<file path="config.mk">
export PLATFORM = ihp-sg13g2
export DESIGN_NAME = spram_fifo_ctrl
export DESIGN_NICKNAME = d
export VERILOG_FILES = /design/src/rtl/spram_fifo_ctrl.sv
export SDC_FILE = /design/constraint.sdc
export NUM_CORES = 1
export LEC_CHECK = 0
export BUFFER_PORTS_ARGS = -buffer_cell sg13g2_buf_1
export CELL_PAD_IN_SITES_DETAIL_PLACEMENT = 0
export CELL_PAD_IN_SITES_GLOBAL_PLACEMENT = 2
export CORE_UTILIZATION = 23
export DETAILED_ROUTE_END_ITERATION = 10
export PLACE_DENSITY_LB_ADDON = 0.08
export SYNTH_ARGS = -nofsm -noshare
export SYNTH_HDL_FRONTEND = slang
export SYNTH_SLANG_ARGS = --single-unit
</file>
<file path="constraint.sdc">
create_clock -name iClk -period 1.4 [get_ports iClk]
set_clock_uncertainty 0.2 [all_clocks]
set_input_delay 0.07 -clock iClk [delete_from_list [all_inputs] [get_ports iClk]]
set_output_delay 0.07 -clock iClk [all_outputs]
set_load 0.02 [all_outputs]
</file>
<file path="src/rtl/spram_fifo_ctrl.sv">
// -----------------------------------------------------------------------------
// spram_fifo_ctrl
//
// Presents a single-port RAM (asynchronous read, synchronous write) as a FIFO.
// Upstream words are written into the RAM. They are read back in order into a
// registered output stage that drives a downstream valid/ready stream. The
// single RAM port is arbitrated every cycle, and a read request always wins.
//
// Ports:
//   iClk        clock, rising edge
//   iRst        synchronous active-high reset
//   iFlush      synchronous flush; empties the FIFO like reset
//   iIn_Valid   upstream word valid
//   iData       upstream word
//   oIn_Ready   upstream ready (combinational, depends on iOut_Ready)
//   oOut_Valid  downstream word valid (registered)
//   oData       downstream word (registered)
//   iOut_Ready  downstream ready
//   oRam_R_EN   RAM read enable
//   oRam_W_EN   RAM write enable
//   oRam_Addr   RAM address
//   oRam_WData  RAM write data (always iData)
//   iRam_RData  RAM asynchronous read data
//   oCount      words held in RAM plus output register, 0..RAM_DEPTH+1
//   oFull       RAM holds RAM_DEPTH words
//   oEmpty      oCount == 0
// -----------------------------------------------------------------------------
module spram_fifo_ctrl #(
    parameter int DATA_WIDTH = 64,
    parameter int ADDR_WIDTH = 5,
    parameter int RAM_DEPTH  = 32
) (
    input  logic                  iClk,
    input  logic                  iRst,
    input  logic                  iFlush,
    input  logic                  iIn_Valid,
    input  logic [DATA_WIDTH-1:0] iData,
    output logic                  oIn_Ready,
    output logic                  oOut_Valid,
    output logic [DATA_WIDTH-1:0] oData,
    input  logic                  iOut_Ready,
    output logic                  oRam_R_EN,
    output logic                  oRam_W_EN,
    output logic [ADDR_WIDTH-1:0] oRam_Addr,
    output logic [DATA_WIDTH-1:0] oRam_WData,
    input  logic [DATA_WIDTH-1:0] iRam_RData,
    output logic [ADDR_WIDTH:0]   oCount,
    output logic                  oFull,
    output logic                  oEmpty
);

    localparam logic [ADDR_WIDTH:0]   DEPTH_CNT = (ADDR_WIDTH+1)'(RAM_DEPTH);
    localparam logic [ADDR_WIDTH-1:0] LAST_ADDR = ADDR_WIDTH'(RAM_DEPTH - 1);

    logic [ADDR_WIDTH-1:0] wr_ptr;
    logic [ADDR_WIDTH-1:0] rd_ptr;
    logic [ADDR_WIDTH:0]   mem_cnt;
    logic                  out_valid;
    logic [DATA_WIDTH-1:0] out_data;

    logic                  clear;
    logic                  rd_req;
    logic                  rd_go;
    logic                  in_ready;
    logic                  wr_go;

    // Pointers wrap explicitly at the last RAM word, so RAM_DEPTH need not be
    // a power of two.
    function automatic logic [ADDR_WIDTH-1:0] next_ptr(input logic [ADDR_WIDTH-1:0] ptr);
        return (ptr == LAST_ADDR) ? '0 : ptr + 1'b1;
    endfunction

    // Reset and flush both suppress any RAM access and any upstream accept in
    // the cycle they are sampled.
    assign clear = iRst | iFlush;

    // A read is wanted whenever the RAM holds data and the output register
    // is free or is being emptied this cycle. Reads always win the port, which
    // makes oIn_Ready depend combinationally on iOut_Ready.
    assign rd_req   = (mem_cnt != '0) && (!out_valid || iOut_Ready);
    assign rd_go    = rd_req && !clear;
    assign in_ready = (mem_cnt < DEPTH_CNT) && !rd_req && !clear;
    assign wr_go    = iIn_Valid && in_ready;

    assign oIn_Ready  = in_ready;
    assign oRam_WData = iData;

    // RAM port mux: read, write or idle (address parked at 0 when idle).
    always_comb begin
        oRam_R_EN = 1'b0;
        oRam_W_EN = 1'b0;
        oRam_Addr = '0;
        if (rd_go) begin
            oRam_R_EN = 1'b1;
            oRam_Addr = rd_ptr;
        end else if (wr_go) begin
            oRam_W_EN = 1'b1;
            oRam_Addr = wr_ptr;
        end
    end

    // Pointer, count and output-register state. rd_go and wr_go are mutually
    // exclusive, so mem_cnt moves by at most one per cycle. A read refills the
    // output register even when it is being consumed in the same cycle.
    always_ff @(posedge iClk) begin
        if (iRst || iFlush) begin
            wr_ptr    <= '0;
            rd_ptr    <= '0;
            mem_cnt   <= '0;
            out_valid <= 1'b0;
            out_data  <= '0;
        end else begin
            if (rd_go) begin
                rd_ptr    <= next_ptr(rd_ptr);
                mem_cnt   <= mem_cnt - 1'b1;
                out_data  <= iRam_RData;
                out_valid <= 1'b1;
            end else begin
                if (wr_go) begin
                    wr_ptr  <= next_ptr(wr_ptr);
                    mem_cnt <= mem_cnt + 1'b1;
                end
                if (out_valid && iOut_Ready) begin
                    out_valid <= 1'b0;
                end
            end
        end
    end

    assign oOut_Valid = out_valid;
    assign oData      = out_data;

    // The output register counts as one more held word.
    assign oCount = mem_cnt + {{ADDR_WIDTH{1'b0}}, out_valid};
    assign oFull  = (mem_cnt == DEPTH_CNT);
    assign oEmpty = (oCount == '0);

endmodule

</file>
Word-level counts from Yosys, hierarchy flattened. Index checks and enable logic that the tools add are counted. W data, S select, Z words.

Add/subtract/negate cells: 5. Order comparisons: 1. Equality and inequality tests: 3. Muxes and demuxes: 11. Bitwise logic cells: 2. Reduce and logical (&&, ||, !) cells: 16.

Operators by type and width (count): $mux W5 (4); $mux W6 (2); $add A5 B1 Y5 const B (2); $eq A5 B5 Y1 const B (2); $add A6 B1 Y6 (1); $add A6 B1 Y6 const B (1); $eq A6 B6 Y1 const B (1); $logic_and A1 B1 Y1 (6); $logic_not A6 Y1 (1); $lt A6 B6 Y1 const B (1); $reduce_bool A6 Y1 (1); $sub A6 B1 Y6 const B (1); $mux W1 (5); $reduce_bool A2 Y1 (2); $logic_not A1 Y1 (3); $logic_or A1 B1 Y1 (2); $reduce_and A2 Y1 (1); $not A1 Y1 (1); $or A1 B1 Y1 (1).

Register bits after elaboration: 81. Input bits: 133. Output and inout port bits: 145. Logic and storage cells: 43.

Depth between registers and ports, before layout. Gate-level depths: netlist of the first run.

Depth after elaboration: 9. Depth in mapped cells: 8. Gate-level depth less buffers: 5.

Worst setup path after synthesis of the first run. Ideal clock, no wire load.

Kind: flip-flop to flip-flop. Start: reg mem_cnt[5]. End: reg wr_ptr[2]. Setup time: 118 ps. Arrival time: 1185 ps. Data required time: 1082 ps. Slack: -103 ps. Cell stages (with the launch flop): 7. Buffers on the path: 1. Clock period less this slack: 1503 ps. Path through: dfrbpq_1 buf_16 nor4_2 a21oi_2 nor3_2 nand3_1 mux2_1.

Cells in the longest elaborated chain, start to end: 7. Elaborated cells on any way between the ends: 10. Classes of those cells: 1 x order compare; 1 x bitwise; 8 x reduce/logical.

Ends and longest elaborated chain: start: declaration (line 57) `logic [ADDR_WIDTH:0] mem_cnt;`; start signal: assignment (line 115) `mem_cnt <= mem_cnt - 1'b1;`; start signal: assignment (line 121) `mem_cnt <= mem_cnt + 1'b1;`; parallel branches: the longest is 6 deep, another holds $lt A6 B6 Y1; $reduce_and A2 Y1 (no source line) (*); end signal: assignment (line 120) `wr_ptr <= next_ptr(wr_ptr);`; end: declaration (line 55) `logic [ADDR_WIDTH-1:0] wr_ptr;`.

Every way passes the cells marked *. A chain may end at the register's enable or synchronous reset.

Worst setup path after layout of the first run.
Start: reg mem_cnt[2]. End: out oRam_Addr[3].

Cells in the longest elaborated chain, start to end: 8. Elaborated cells on any way between the ends: 10. Classes of those cells: 1 x order compare; 2 x mux; 7 x reduce/logical.

Ends and longest elaborated chain: parallel branches: the longest is 7 deep, another holds $lt A6 B6 Y1; $mux W5 (*) (line 93) `if (rd_go) begin`; end: declaration (line 44) `output logic [ADDR_WIDTH-1:0] oRam_Addr,`.

Marks and branches as above.

==> metrics.json, run 1 <==
{
  "global_route.usage.total_pct": 6.470,
  "routed_via_density": 4.663,
  "core_area_sq_um": 29390,
  "cts_buffer_depth": 2,
  "htree_num_levels": 4,
  "synth_top_cell_by_area": "sg13g2_dfrbpq_1",
  "start_kind": "flip-flop",
  "floorplan.initialDensity_pct": 23.52,
  "postSynthCellCount": 411,
  "layout_common_cells": "170 x sg13g2_buf_1, 131 x sg13g2_dlygate4sd3_1, 89 x sg13g2_inv_1, 81 x sg13g2_tiehi, 75 x sg13g2_dfrbpq_1",
  "irDropWorstVdd_uv": 6923,
  "p_comb_share_pct": 12.8,
  "grt_pass1_wl_um": 30680,
  "synth.area.top_cells": "sg13g2_dfrbpq_1 57%, sg13g2_a22oi_1 11%, sg13g2_buf_1 8.3%, sg13g2_inv_1 5.8%, sg13g2_nor2_1 2.0%",
  "depth_of_the_most_critical_reg_to_reg_path": 9,
  "seq_area_frac_synth_pct": 57.42,
  "run_status": "finished, violations left",
  "finalCriticalPeriod_ps": 1585,
  "x_dimension_of_the_die_um": 208.4,
  "crit_type": "reg2out",
  "grt_max_degree": 17,
  "drv_slew": 0,
  "dpl.hpwl_um": 14280,
  "antenna_found_initial": 0,
  "internal_power_mw": 5.460,
  "timing.reg2reg.setup_slack_ps": -70,
  "clk-insertion-delay-late_ps": 300,
  "slowest_delay_ps": 210,
  "cts.sink_count": 81,
  "num_antenna_cells": 0,
  "placementRows": 45,
  "cp_max_fo": 5,
  "hold_path.startpoint": "iIn_Valid",
  "gr-total-overflow": 0,
  "drt_iter0_drc": 77,
  "worst_slew_margin_rel_pct": 90.96,
  "timing.setup.tns_ps": -1633,
  "worst-slew-pin-transition_ps": 226.7,
  "route.vias.total": 3679,
  "layout.cells.most_common": "sg13g2_buf_1",
  "drv_fanout": 1,
  "avgRoutedWirePerCell_um": 27.21,
  "whs_endpoint": "wr_ptr[1]",
  "grt_setup_unrepaired": "yes",
  "final_setup_violation_count": 17,
  "postSynthRegisterBits": 81,
  "placement.io_buffers": 149,
  "switching_share_pct": 18.05,
  "drt_pass1_iterations": 4,
  "worst_hold_slack_ps": 9.362,
  "first_global_vias": 4104,
  "finalWirelength_um": 21470,
  "clkSlewWorstSetupHoldPaths_ps": 30,
  "kind_of_end_point_of_the_critical_path": "output pin",
  "die_h_um": 208.4,
  "r2r-start": "mem_cnt[2]",
  "clock_tree_from_tritoncts": "built",
  "static-leakage-power_nw": 1181,
  "cts_root_buf": "sg13g2_buf_8",
  "cpMaxStageDelayCell": "sg13g2_nor4_2",
  "setup_ws_ps": -185.1,
  "metal3_length_um": 9694,
  "required_ps": 1130,
  "nets": 909,
  "maxClockFrequency_mhz": 630.9,
  "io_pins": 278,
  "remaining_drc_errors": 0,
  "power_frac_seq_pct": 49.2,
  "cap_viol_max_count": 0,
  "area_delta_synth_final_pct": 75.41,
  "clock_power_share_pct": 38.0,
  "post_synth_num_cell_types": 32,
  "n_tap_cell": 0,
  "design.die.area_sq_um": 43420,
  "metal4_length_um": 285,
  "whs_path_depth": 6,
  "pwr_density_cell_nw_per_um2": 549.6,
  "cp_common_cell": "sg13g2_buf_8",
  "finalPower_mw": 6.665,
  "synth_warnings": 1,
  "netSwitchingPower_mw": 1.203,
  "setup.worst_path.start": "mem_cnt[2]",
  "cts_buffers": 17,
  "ant_nets": 0,
  "gp_congestion": 0.5806,
  "timing.critical_path.cells": "nor4_2 -> a221oi_1 -> buf_8 -> buf_8 -> a22oi_1 -> inv_1 -> buf_8",
  "post-synth-top-area-fraction_pct": 57.42,
  "post-route-period-util_pct": 113.2,
  "drt-metal2-wl_um": 11490,
  "violations": "max-fanout violations, negative setup slack",
  "drive_gt1_share_pct": 11.41,
  "synthesis.area_sq_um": 6913,
  "finalHoldViolCount": 0,
  "hold_path_class": "in2reg",
  "terminus_of_the_critical_flop_to_flop_path": "oData[57]",
  "syn_avg_cell_area_sq_um": 16.82,
  "worst_ep_arrival_time_ps": 1320
}
## synth_stat cells, drive strengths merged
library cell	count
nor3	7
tiehi	1
nor2	19
and2	3
and4	1
nor4	2
dfrbpq	81
nand2	10
nand3b	1
o21ai	5
mux2	2
a221oi	2
or4	2
nand3	4
inv	74
nand2b	3
or2	2
xor2	8
xnor2	8
a21o	4
nand4	4
a21oi	4
buf	89
a22oi	70
nor2b	4
and3	1
## repair_timing
| item | in CTS | in global routing |
|---|---|---|
| setup endpoints to repair | 55 | 86 |
| hold buffers | 131 | 0 |
| setup buffers | 13 | 10 |
| hold endpoints to repair | 131 | 0 |
| resized for setup | 53 | 38 |
| pin swaps | 9 | 19 |
## worst max path at each step
| stage | end | slack, ps | cells past startpoint |
|---|---|---|---|
| final | oRam_Addr[3] | -190 | 7 |
| after global routing | oRam_Addr[3] | -310 | 7 |
| after CTS | oRam_Addr[3] | -220 | 7 |
| after detailed placement | oData[37] | -80 | 6 |
| after global placement | oData[38] | -50 | 6 |
| after floorplan | wr_ptr[2] | -90 | 6 |
## sequential cells by signal, indices dropped and copies added, names as in the netlist
register,flops
rd_ptr,5
oData,64
mem_cnt,6
oOut_Valid,1
wr_ptr,5
## final cells by class
cell class,count,area (sq um)
clock buffer,17,749.3
clock inverter,15,81.65
fill,1831,17270
inverter,74,402.8
multi-input combinational,166,1820
sequential,81,3979
tie,81,587.9
timing repair buffer,355,4505
## per-layer routing
metal / share of wire, % / vias up / track usage [%]
Metal5: 0 / - / 0
Metal4: 1.3 / 0 / 0.1640
Metal3: 45 / 30 / 10.55
Metal2: 54 / 1630 / 15.68
Metal1: - / 2019 / -
## critical path, delay by kind of cell, from the launching register on
family / cells / cell delay, ps
and+or+nand+nor: 1 / 210
AOI/OAI and AO/OA: 2 / 270
DFF: 1 / 190
buffers and inverters: 4 / 350
## power groups by stage
stage | clock, mW | sequential [mW] | combinational, mW
2_1_floorplan | 0 | 3.34 | 0.290
3_3_place_gp | 0 | 3.31 | 0.437
3_5_place_dp | 0 | 3.31 | 0.436
4_1_cts | 2.61 | 3.28 | 0.787
5_1_grt | 2.71 | 3.29 | 0.916
6_report | 2.53 | 3.28 | 0.853
## through the flow
stage	utilization, %	setup slack [ps]	cell area, sq um	std cells
after detailed placement	28.40	-78.85	8346	605
after floorplan	-	-91.10	7497	491
final	41.25	-185.1	12130	789
after CTS	39.79	-222.7	11700	781
after global placement	28.40	-54.57	8346	605
after global routing	41.25	-308.8	12130	789
## kinds of logic after synthesis
family / share of synthesized area [%]
XOR/XNOR: 3.361
AND/OR/NAND/NOR: 8.271
flip-flops: 57.42
other: 0.1050
multiplexers: 0.5251
buffers and inverters: 16.91
AO/OA/AOI/OAI: 13.41
Power figures use the tool's default switching activity.
==> run 2: changes to the inputs <==
--- a/config.mk
+++ b/config.mk
@@ -8,9 +8,11 @@
 export BUFFER_PORTS_ARGS = -buffer_cell sg13g2_buf_1
 export CELL_PAD_IN_SITES_DETAIL_PLACEMENT = 0
 export CELL_PAD_IN_SITES_GLOBAL_PLACEMENT = 2
+export CORE_MARGIN = 22
 export CORE_UTILIZATION = 23
 export DETAILED_ROUTE_END_ITERATION = 10
 export PLACE_DENSITY_LB_ADDON = 0.08
+export REMOVE_ABC_BUFFERS = 1
 export SYNTH_ARGS = -nofsm -noshare
 export SYNTH_HDL_FRONTEND = slang
 export SYNTH_SLANG_ARGS = --single-unit
==> run 2 against run 1 <==
Against the previous run: the run still ends with max-fanout violations, negative setup slack unresolved; cell count down 0.25%; first-iteration DRC count up 110%; combinational power up 5.4%; wire length grew 32%; flip-flop and latch count stayed put.
==> metrics.json, run 2 (synthesized netlist as in run 1, its figures left out) <==
{
  "core_area": {"value": 29470, "unit": "sq um", "change": "+0.28%"},
  "worst_setup_path_end": "oRam_Addr[4]",
  "irDropWorstVdd": {"value": 13800, "unit": "uV", "change": "+99%"},
  "cpMaxStageDelayCell": "sg13g2_nor4_2",
  "global_route.usage.total": {"value": 8.056, "unit": "%", "change": "+1.6 points"},
  "clk-insertion-delay-late": {"value": 290, "unit": "ps", "change": "about the same"},
  "maxClockFrequency": {"value": 642.5, "unit": "MHz", "change": "+1.8%"},
  "static-leakage-power": {"value": 1183, "unit": "nW", "change": "+0.13%"},
  "avgRoutedWirePerCell": {"value": 36.04, "unit": "um", "change": "+32%"},
  "depth_of_the_most_critical_reg_to_reg_path": {"value": 9, "change": "unchanged"},
  "layout_common_cells": "159 x sg13g2_buf_1, 130 x sg13g2_dlygate4sd3_1, 89 x sg13g2_inv_1, 81 x sg13g2_tiehi, 77 x sg13g2_dfrbpq_1",
  "placement.io_buffers": {"value": 149, "change": "unchanged"},
  "cts_buffer_depth": {"value": 2, "change": "unchanged"},
  "hold_path_class": "in2reg",
  "placedInstanceArea": {"value": 8352, "unit": "sq um", "change": "about the same"},
  "n_tap_cell": {"value": 0, "change": "unchanged"},
  "timing.critical_path.buf_inv": {"value": 4, "change": "unchanged"},
  "metal4_length": {"value": 1221, "unit": "um", "change": "+330%"},
  "start_kind": "flip-flop",
  "drt_pass1_iterations": {"value": 4, "change": "unchanged"},
  "terminus_of_the_critical_flop_to_flop_path": "oData[51]",
  "setup.worst_path.start": "mem_cnt[2]",
  "worst-slew-pin-transition": {"value": 238.9, "unit": "ps", "change": "+12.20 ps"},
  "kind_of_end_point_of_the_critical_path": "output pin",
  "x_dimension_of_the_die": {"value": 217.4, "unit": "um", "change": "+4.3%"},
  "floorplan.initialDensity": {"value": 23.45, "unit": "%", "change": "-0.065 points"},
  "cap_viol_max_count": {"value": 0, "change": "unchanged"},
  "ant_nets": {"value": 0, "change": "unchanged"},
  "finalCriticalPeriod": {"value": 1556, "unit": "ps", "change": "-28.76 ps"},
  "setup_ws": {"value": -156.4, "unit": "ps", "change": "+28.76 ps"},
  "clkSlewWorstSetupHoldPaths": {"value": 30, "unit": "ps", "change": "about the same"},
  "final_setup_violation_count": {"value": 25, "change": "+8"},
  "gp_congestion": {"value": 0.5583, "change": "-3.8%"},
  "htree_num_levels": {"value": 4, "change": "unchanged"},
  "crit_cells": {"value": 7, "change": "unchanged"},
  "required": {"value": 1130, "unit": "ps", "change": "about the same"},
  "r2r-start": "mem_cnt[2]",
  "cpLargestDelayFamily": "buffers and inverters",
  "die_h": {"value": 217.4, "unit": "um", "change": "+4.3%"},
  "timing.reg2reg.setup_slack": {"value": -80, "unit": "ps", "change": "about the same"},
  "cts_root_buf": "sg13g2_buf_8",
  "timing.critical_path.cells": "nor4_2 -> a221oi_1 -> buf_8 -> buf_8 -> a22oi_1 -> inv_1 -> buf_8",
  "violations": "max-fanout violations, negative setup slack",
  "worst_ep_arrival_time": {"value": 1290, "unit": "ps", "change": "-30 ps"},
  "grt_pass1_wl": {"value": 39340, "unit": "um", "change": "+28%"},
  "final_design_area_no_fill": {"value": 12150, "unit": "sq um", "change": "+0.19%"},
  "slowest_delay": {"value": 200, "unit": "ps", "change": "about the same"},
  "route.vias.total": {"value": 3928, "change": "+6.8%"},
  "placementRows": {"value": 45, "change": "unchanged"},
  "cp_max_fo": {"value": 7, "change": "+2"},
  "cp_common_cell": "sg13g2_buf_8",
  "finalWirelength": {"value": 28360, "unit": "um", "change": "+32%"},
  "cts_buffers": {"value": 17, "change": "unchanged"},
  "gr-total-overflow": {"value": 0, "change": "unchanged"},
  "design.die.area": {"value": 47250, "unit": "sq um", "change": "+8.8%"},
  "post-route-period-util": {"value": 111.2, "unit": "%", "change": "-2.1 points"},
  "cts.sink_count": {"value": 81, "change": "unchanged"},
  "worst_slew_margin_rel": {"value": 90.47, "unit": "%", "change": "-0.49 points"},
  "grt_max_degree": {"value": 17, "change": "unchanged"},
  "metal3_length": {"value": 13500, "unit": "um", "change": "+39%"},
  "largest_register_ffs": {"value": 64, "change": "unchanged"},
  "layout.cells.most_common": "sg13g2_buf_1",
  "dpl.hpwl": {"value": 19560, "unit": "um", "change": "+37%"},
  "run_status": "finished, violations left",
  "drv_fanout": {"value": 1, "change": "unchanged"},
  "nets": {"value": 906, "change": "-0.33%"},
  "drive_gt1_share": {"value": 12.98, "unit": "%", "change": "+1.6 points"},
  "drv_slew": {"value": 0, "change": "unchanged"},
  "pwr_density_cell": {"value": 554.8, "unit": "nW/um^2", "change": "+0.95%"},
  "grt_setup_unrepaired": "yes",
  "multi_input_comb_area": {"value": 1847, "unit": "sq um", "change": "+1.5%"},
  "clock_tree_from_tritoncts": "built",
  "routed_via_density": {"value": 4.991, "change": "+7.0%"},
  "io_pins": {"value": 278, "change": "unchanged"},
  "fillCellCount": {"value": 1851, "change": "+1.1%"},
  "antenna_found_initial": {"value": 1, "change": "+1"},
  "finalHoldViolCount": {"value": 0, "change": "unchanged"},
  "first_global_vias": {"value": 4433, "change": "+8.0%"},
  "drt_iter0_drc": {"value": 158, "change": "+110%"},
  "area_delta_synth_final_pct": 75.75,
  "crit_type": "reg2out",
  "regArea": {"value": 3975, "unit": "sq um", "change": "about the same"},
  "finalPower": {"value": 6.741, "unit": "mW", "change": "+1.1%"},
  "drt-metal2-wl": {"value": 13130, "unit": "um", "change": "+14%"},
  "remaining_drc_errors": {"value": 0, "change": "unchanged"}
}
==> run 2: what timing repair did <==
| action | 4_1_cts | 5_1_grt |
|---|---|---|
| pin swaps | 10 | 32 |
| endpoints found under the hold margin | 129 | 0 |
| hold buffers | 130 | 0 |
| gates resized for setup | 63 | 59 |
| setup endpoints to repair | 14 | 85 |
| setup buffers | 12 | 9 |
==> run 2: worst min-delay path by stage <==
stage / from / cells after the start / to
floorplan: iData[0] / 0 / oRam_WData[0]
global placement: iData[15] / 0 / oRam_WData[15]
detailed placement: iData[15] / 0 / oRam_WData[15]
CTS: iIn_Valid / 5 / mem_cnt[4]
global route: iIn_Valid / 5 / mem_cnt[4]
finish: iIn_Valid / 7 / wr_ptr[1]
==> run 2: routing by layer <==
metal,track usage (%),share of wire [%]
Metal5,0.5910,1.8
Metal4,0.7743,4.3
Metal3,13.67,48
Metal2,17.59,46
==> run 2: worst register-to-register path: stages (launching register included) <==
cell             delay [ps]
sg13g2_dfrbpq_1         180
sg13g2_nor4_2           200
sg13g2_a221oi_1         170
sg13g2_buf_8            130
sg13g2_buf_1            100
sg13g2_buf_16            90
sg13g2_buf_8             80
sg13g2_buf_4             90
sg13g2_a22oi_1           90
sg13g2_inv_1             40
==> run 2: layout make-up <==
type                    instances  area share [%]
clock buffers                  17           6.168
tie cells                      81           4.839
inverters                      74           3.315
diodes                          1         0.04480
multi-input cells             166           15.20
repair buffers                352           37.04
flip-flops and latches         81           32.72
clock inverters                15          0.6720
==> run 2: report_power, final <==
group          total (mW)  switching, mW  internal [mW]
clock network        2.56          0.819           1.74
logic               0.899          0.421          0.478
registers            3.28         0.0315           3.25
==> run 2: stage by stage <==
stage                     cells  TNS, ps  hold slack (ps)  utilization [%]  setup WS [ps]
after global routing        787    -5137            25.48            41.22         -243.9
after detailed placement    608        0           -59.53            28.33          14.73
final                       787    -2106            32.31            41.22         -156.4
after global placement      607        0           -59.53            28.31          14.78
after floorplan             402  -157940           -60.00                -          -2305
after CTS                   782    -1787            17.34            39.81         -180.5
==> run 3: changes to the inputs <==
--- a/config.mk
+++ b/config.mk
@@ -10,6 +10,7 @@
 export CELL_PAD_IN_SITES_GLOBAL_PLACEMENT = 2
 export CORE_MARGIN = 22
 export CORE_UTILIZATION = 23
+export CTS_BUF_LIST = sg13g2_buf_2
 export DETAILED_ROUTE_END_ITERATION = 10
 export PLACE_DENSITY_LB_ADDON = 0.08
 export REMOVE_ABC_BUFFERS = 1
==> run 3 against run 2 <==
Against the previous run: the run ends with negative hold slack, max-fanout violations, negative setup slack unresolved; flip-flop and latch count did not move; via count rose by 1.5%; first-iteration DRC count shrank 1.9%; cell count is 1.1% higher; die area unchanged; worst hold slack got worse by 44 ps; global-route usage increased by 0.059 points; core utilization is 1.6 points lower; cell area down 3.8%; combinational power about the same; fmax down 4.3%; sequential share of layout area grew 1.3 points; largest power group unchanged.
==> metrics.json, run 3 (synthesized netlist as in run 1, its figures left out) <==
{
  "x_dimension_of_the_die": {"value": 217.4, "unit": "um", "change": "unchanged"},
  "n_tap_cell": {"value": 0, "change": "unchanged"},
  "grt_pass1_wl": {"value": 39710, "unit": "um", "change": "+0.94%"},
  "crit_type": "reg2out",
  "first_global_vias": {"value": 4457, "change": "+0.54%"},
  "cts_root_buf": "sg13g2_buf_2",
  "drt_pass1_iterations": {"value": 4, "change": "unchanged"},
  "timing.critical_path.cells": "nor4_2 -> a221oi_1 -> buf_8 -> buf_2 -> a22oi_1 -> inv_1 -> buf_8",
  "finalHoldViolCount": {"value": 1, "change": "+1"},
  "largest_register_ffs": {"value": 64, "change": "unchanged"},
  "worst-slew-pin-transition": {"value": 238.6, "unit": "ps", "change": "-0.2427 ps"},
  "grt_max_degree": {"value": 17, "change": "unchanged"},
  "violations": "negative hold slack, max-fanout violations, negative setup slack",
  "placedInstanceArea": {"value": 8352, "unit": "sq um", "change": "unchanged"},
  "cpMaxStageDelayCell": "sg13g2_dfrbpq_2",
  "hold_path.startpoint": "iOut_Ready",
  "htree_num_levels": {"value": 4, "change": "unchanged"},
  "core_area": {"value": 29470, "unit": "sq um", "change": "unchanged"},
  "fillCellCount": {"value": 1898, "change": "+2.5%"},
  "worst_slew_margin_rel": {"value": 90.48, "unit": "%", "change": "about the same"},
  "layout.cells.most_common": "sg13g2_buf_1",
  "r2r-start": "mem_cnt[2]",
  "cap_viol_max_count": {"value": 0, "change": "unchanged"},
  "drv_fanout": {"value": 1, "change": "unchanged"},
  "maxClockFrequency": {"value": 615.1, "unit": "MHz", "change": "-4.3%"},
  "antenna_found_initial": {"value": 1, "change": "unchanged"},
  "static-leakage-power": {"value": 1194, "unit": "nW", "change": "+0.95%"},
  "drt_iter0_drc": {"value": 155, "change": "-1.9%"},
  "hold_path_class": "in2reg",
  "timing.setup.tns": {"value": -7880, "unit": "ps", "change": "-5774 ps"},
  "ant_nets": {"value": 0, "change": "unchanged"},
  "clock_power_share": {"value": 17.0, "unit": "%", "change": "-21 points"},
  "worst_hold_slack": {"value": -11.42, "unit": "ps", "change": "-43.73 ps"},
  "internal_power": {"value": 3.957, "unit": "mW", "change": "-28%"},
  "grt_setup_unrepaired": "yes",
  "cp_max_fo": {"value": 7, "change": "unchanged"},
  "clock_tree_from_tritoncts": "built",
  "io_pins": {"value": 278, "change": "unchanged"},
  "regArea": {"value": 3979, "unit": "sq um", "change": "about the same"},
  "die_h": {"value": 217.4, "unit": "um", "change": "unchanged"},
  "irDropWorstVdd": {"value": 5269, "unit": "uV", "change": "-62%"},
  "placementRows": {"value": 45, "change": "unchanged"},
  "gp_congestion": {"value": 0.5583, "change": "unchanged"},
  "gr-total-overflow": {"value": 0, "change": "unchanged"},
  "cts_buffers": {"value": 17, "change": "unchanged"},
  "required": {"value": 1130, "unit": "ps", "change": "about the same"},
  "floorplan.initialDensity": {"value": 23.45, "unit": "%", "change": "unchanged"},
  "routed_via_density": {"value": 5.008, "change": "+0.33%"},
  "clk-insertion-delay-late": {"value": 350, "unit": "ps", "change": "+60 ps"},
  "drive_gt1_share": {"value": 13.33, "unit": "%", "change": "+0.36 points"},
  "run_status": "finished, violations left",
  "final_setup_violation_count": {"value": 59, "change": "+140%"},
  "setup_ws": {"value": -225.8, "unit": "ps", "change": "-69.39 ps"},
  "power_frac_seq": {"value": 65.0, "unit": "%", "change": "+16 points"},
  "remaining_drc_errors": {"value": 0, "change": "unchanged"},
  "switching_share": {"value": 20.67, "unit": "%", "change": "+1.8 points"},
  "cp_common_cell": "sg13g2_buf_8",
  "postCtsHoldBufs": {"value": 131, "change": "+0.77%"},
  "nets": {"value": 915, "change": "+0.99%"},
  "kind_of_end_point_of_the_critical_path": "output pin",
  "start_kind": "flip-flop",
  "global_route.usage.total": {"value": 8.115, "unit": "%", "change": "+0.059 points"},
  "slowest_delay": {"value": 210, "unit": "ps", "change": "about the same"},
  "worst_ep_arrival_time": {"value": 1360, "unit": "ps", "change": "+70 ps"},
  "preCtsSetupSlack": {"value": 14.73, "unit": "ps", "change": "unchanged"},
  "cts.sink_count": {"value": 81, "change": "unchanged"},
  "dpl.hpwl": {"value": 19560, "unit": "um", "change": "unchanged"},
  "avgRoutedWirePerCell": {"value": 35.98, "unit": "um", "change": "-0.15%"},
  "cts_buffer_depth": {"value": 2, "change": "unchanged"},
  "post-route-period-util": {"value": 116.1, "unit": "%", "change": "+5.0 points"},
  "multi_input_comb_area": {"value": 1836, "unit": "sq um", "change": "-0.59%"},
  "placement.io_buffers": {"value": 149, "change": "unchanged"},
  "clkSlewWorstSetupHoldPaths": {"value": 80, "unit": "ps", "change": "+50 ps"},
  "p_comb_share": {"value": 18.1, "unit": "%", "change": "+4.8 points"},
  "area_delta_synth_final_pct": 69.08,
  "layout_common_cells": "164 x sg13g2_buf_1, 131 x sg13g2_dlygate4sd3_1, 89 x sg13g2_inv_1, 81 x sg13g2_tiehi, 75 x sg13g2_dfrbpq_1",
  "finalWirelength": {"value": 28640, "unit": "um", "change": "+0.99%"},
  "design.die.area": {"value": 47250, "unit": "sq um", "change": "unchanged"},
  "setup.worst_path.start": "mem_cnt[2]",
  "pwr_density_cell": {"value": 426.9, "unit": "nW/um^2", "change": "-23%"},
  "netSwitchingPower": {"value": 1.031, "unit": "mW", "change": "-19%"},
  "final_design_area_no_fill": {"value": 11690, "unit": "sq um", "change": "-3.8%"},
  "route.vias.total": {"value": 3986, "change": "+1.5%"},
  "finalCriticalPeriod": {"value": 1626, "unit": "ps", "change": "+69.39 ps"},
  "drv_slew": {"value": 0, "change": "unchanged"}
}
[run 3: changes by cell type in the layout (fill, tap and decap cells not counted), sizes merged]
cell and change:
dlygate4sd3 +1, buf +8
[run 3: final cells by class]
type | instances | area share, %
Timing Repair Buffer | 361 | 39.71
Antenna cell | 1 | 0.04657
Clock buffer | 17 | 1.319
Inverter | 74 | 3.446
Sequential cell | 81 | 34.04
Tie cell | 81 | 5.029
Clock inverter | 15 | 0.6985
Multi-Input combinational cell | 166 | 15.71
[run 3: worst paths after layout]
kind / endpoint / slack [ps] / cells past startpoint
setup / recovery: oRam_Addr[2] / -230 / 7
hold reg to reg: oData[54] / 110 / 2
setup reg to reg: oData[2] / -180 / 11
hold / removal: mem_cnt[1] / -10 / 6
[run 3: metal layers]
metal	wire, um	global-route usage, %	vias up
Metal1	-	-	2021
Metal2	13340	17.51	1850
Metal3	13520	13.67	85
Metal4	1156	0.9701	30
Metal5	626	0.7224	-
[run 3: power groups by stage]
stage / registers, mW / logic [mW] / clock network, mW
after floorplan: 3.35 / 0.176 / 0
after global placement: 3.30 / 0.433 / 0
after detailed placement: 3.31 / 0.431 / 0
after CTS: 3.23 / 0.819 / 0.909
after global routing: 3.23 / 0.959 / 1.02
final: 3.24 / 0.901 / 0.848
[run 3: repair_timing]
action	4_1_cts	5_1_grt
setup endpoints to repair	20	84
gates resized for setup	79	49
setup buffers	10	19
endpoints found under the hold margin	135	5
pin swaps	7	58
[run 3: worst max-delay path: cells and delay by family, from the launching register on]
family	cells	cell delay, ps
flops	1	210
simple gates	1	200
compound gates	2	260
buf+inv	4	340
[run 3: metrics by stage]
stage,utilization (%),total power [mW],std cells
6_report,39.66,4.990,796
5_1_grt,39.66,5.206,796
4_1_cts,37.97,4.963,781
3_5_place_dp,28.33,3.737,608
3_3_place_gp,28.31,3.738,607
2_1_floorplan,-,3.525,402
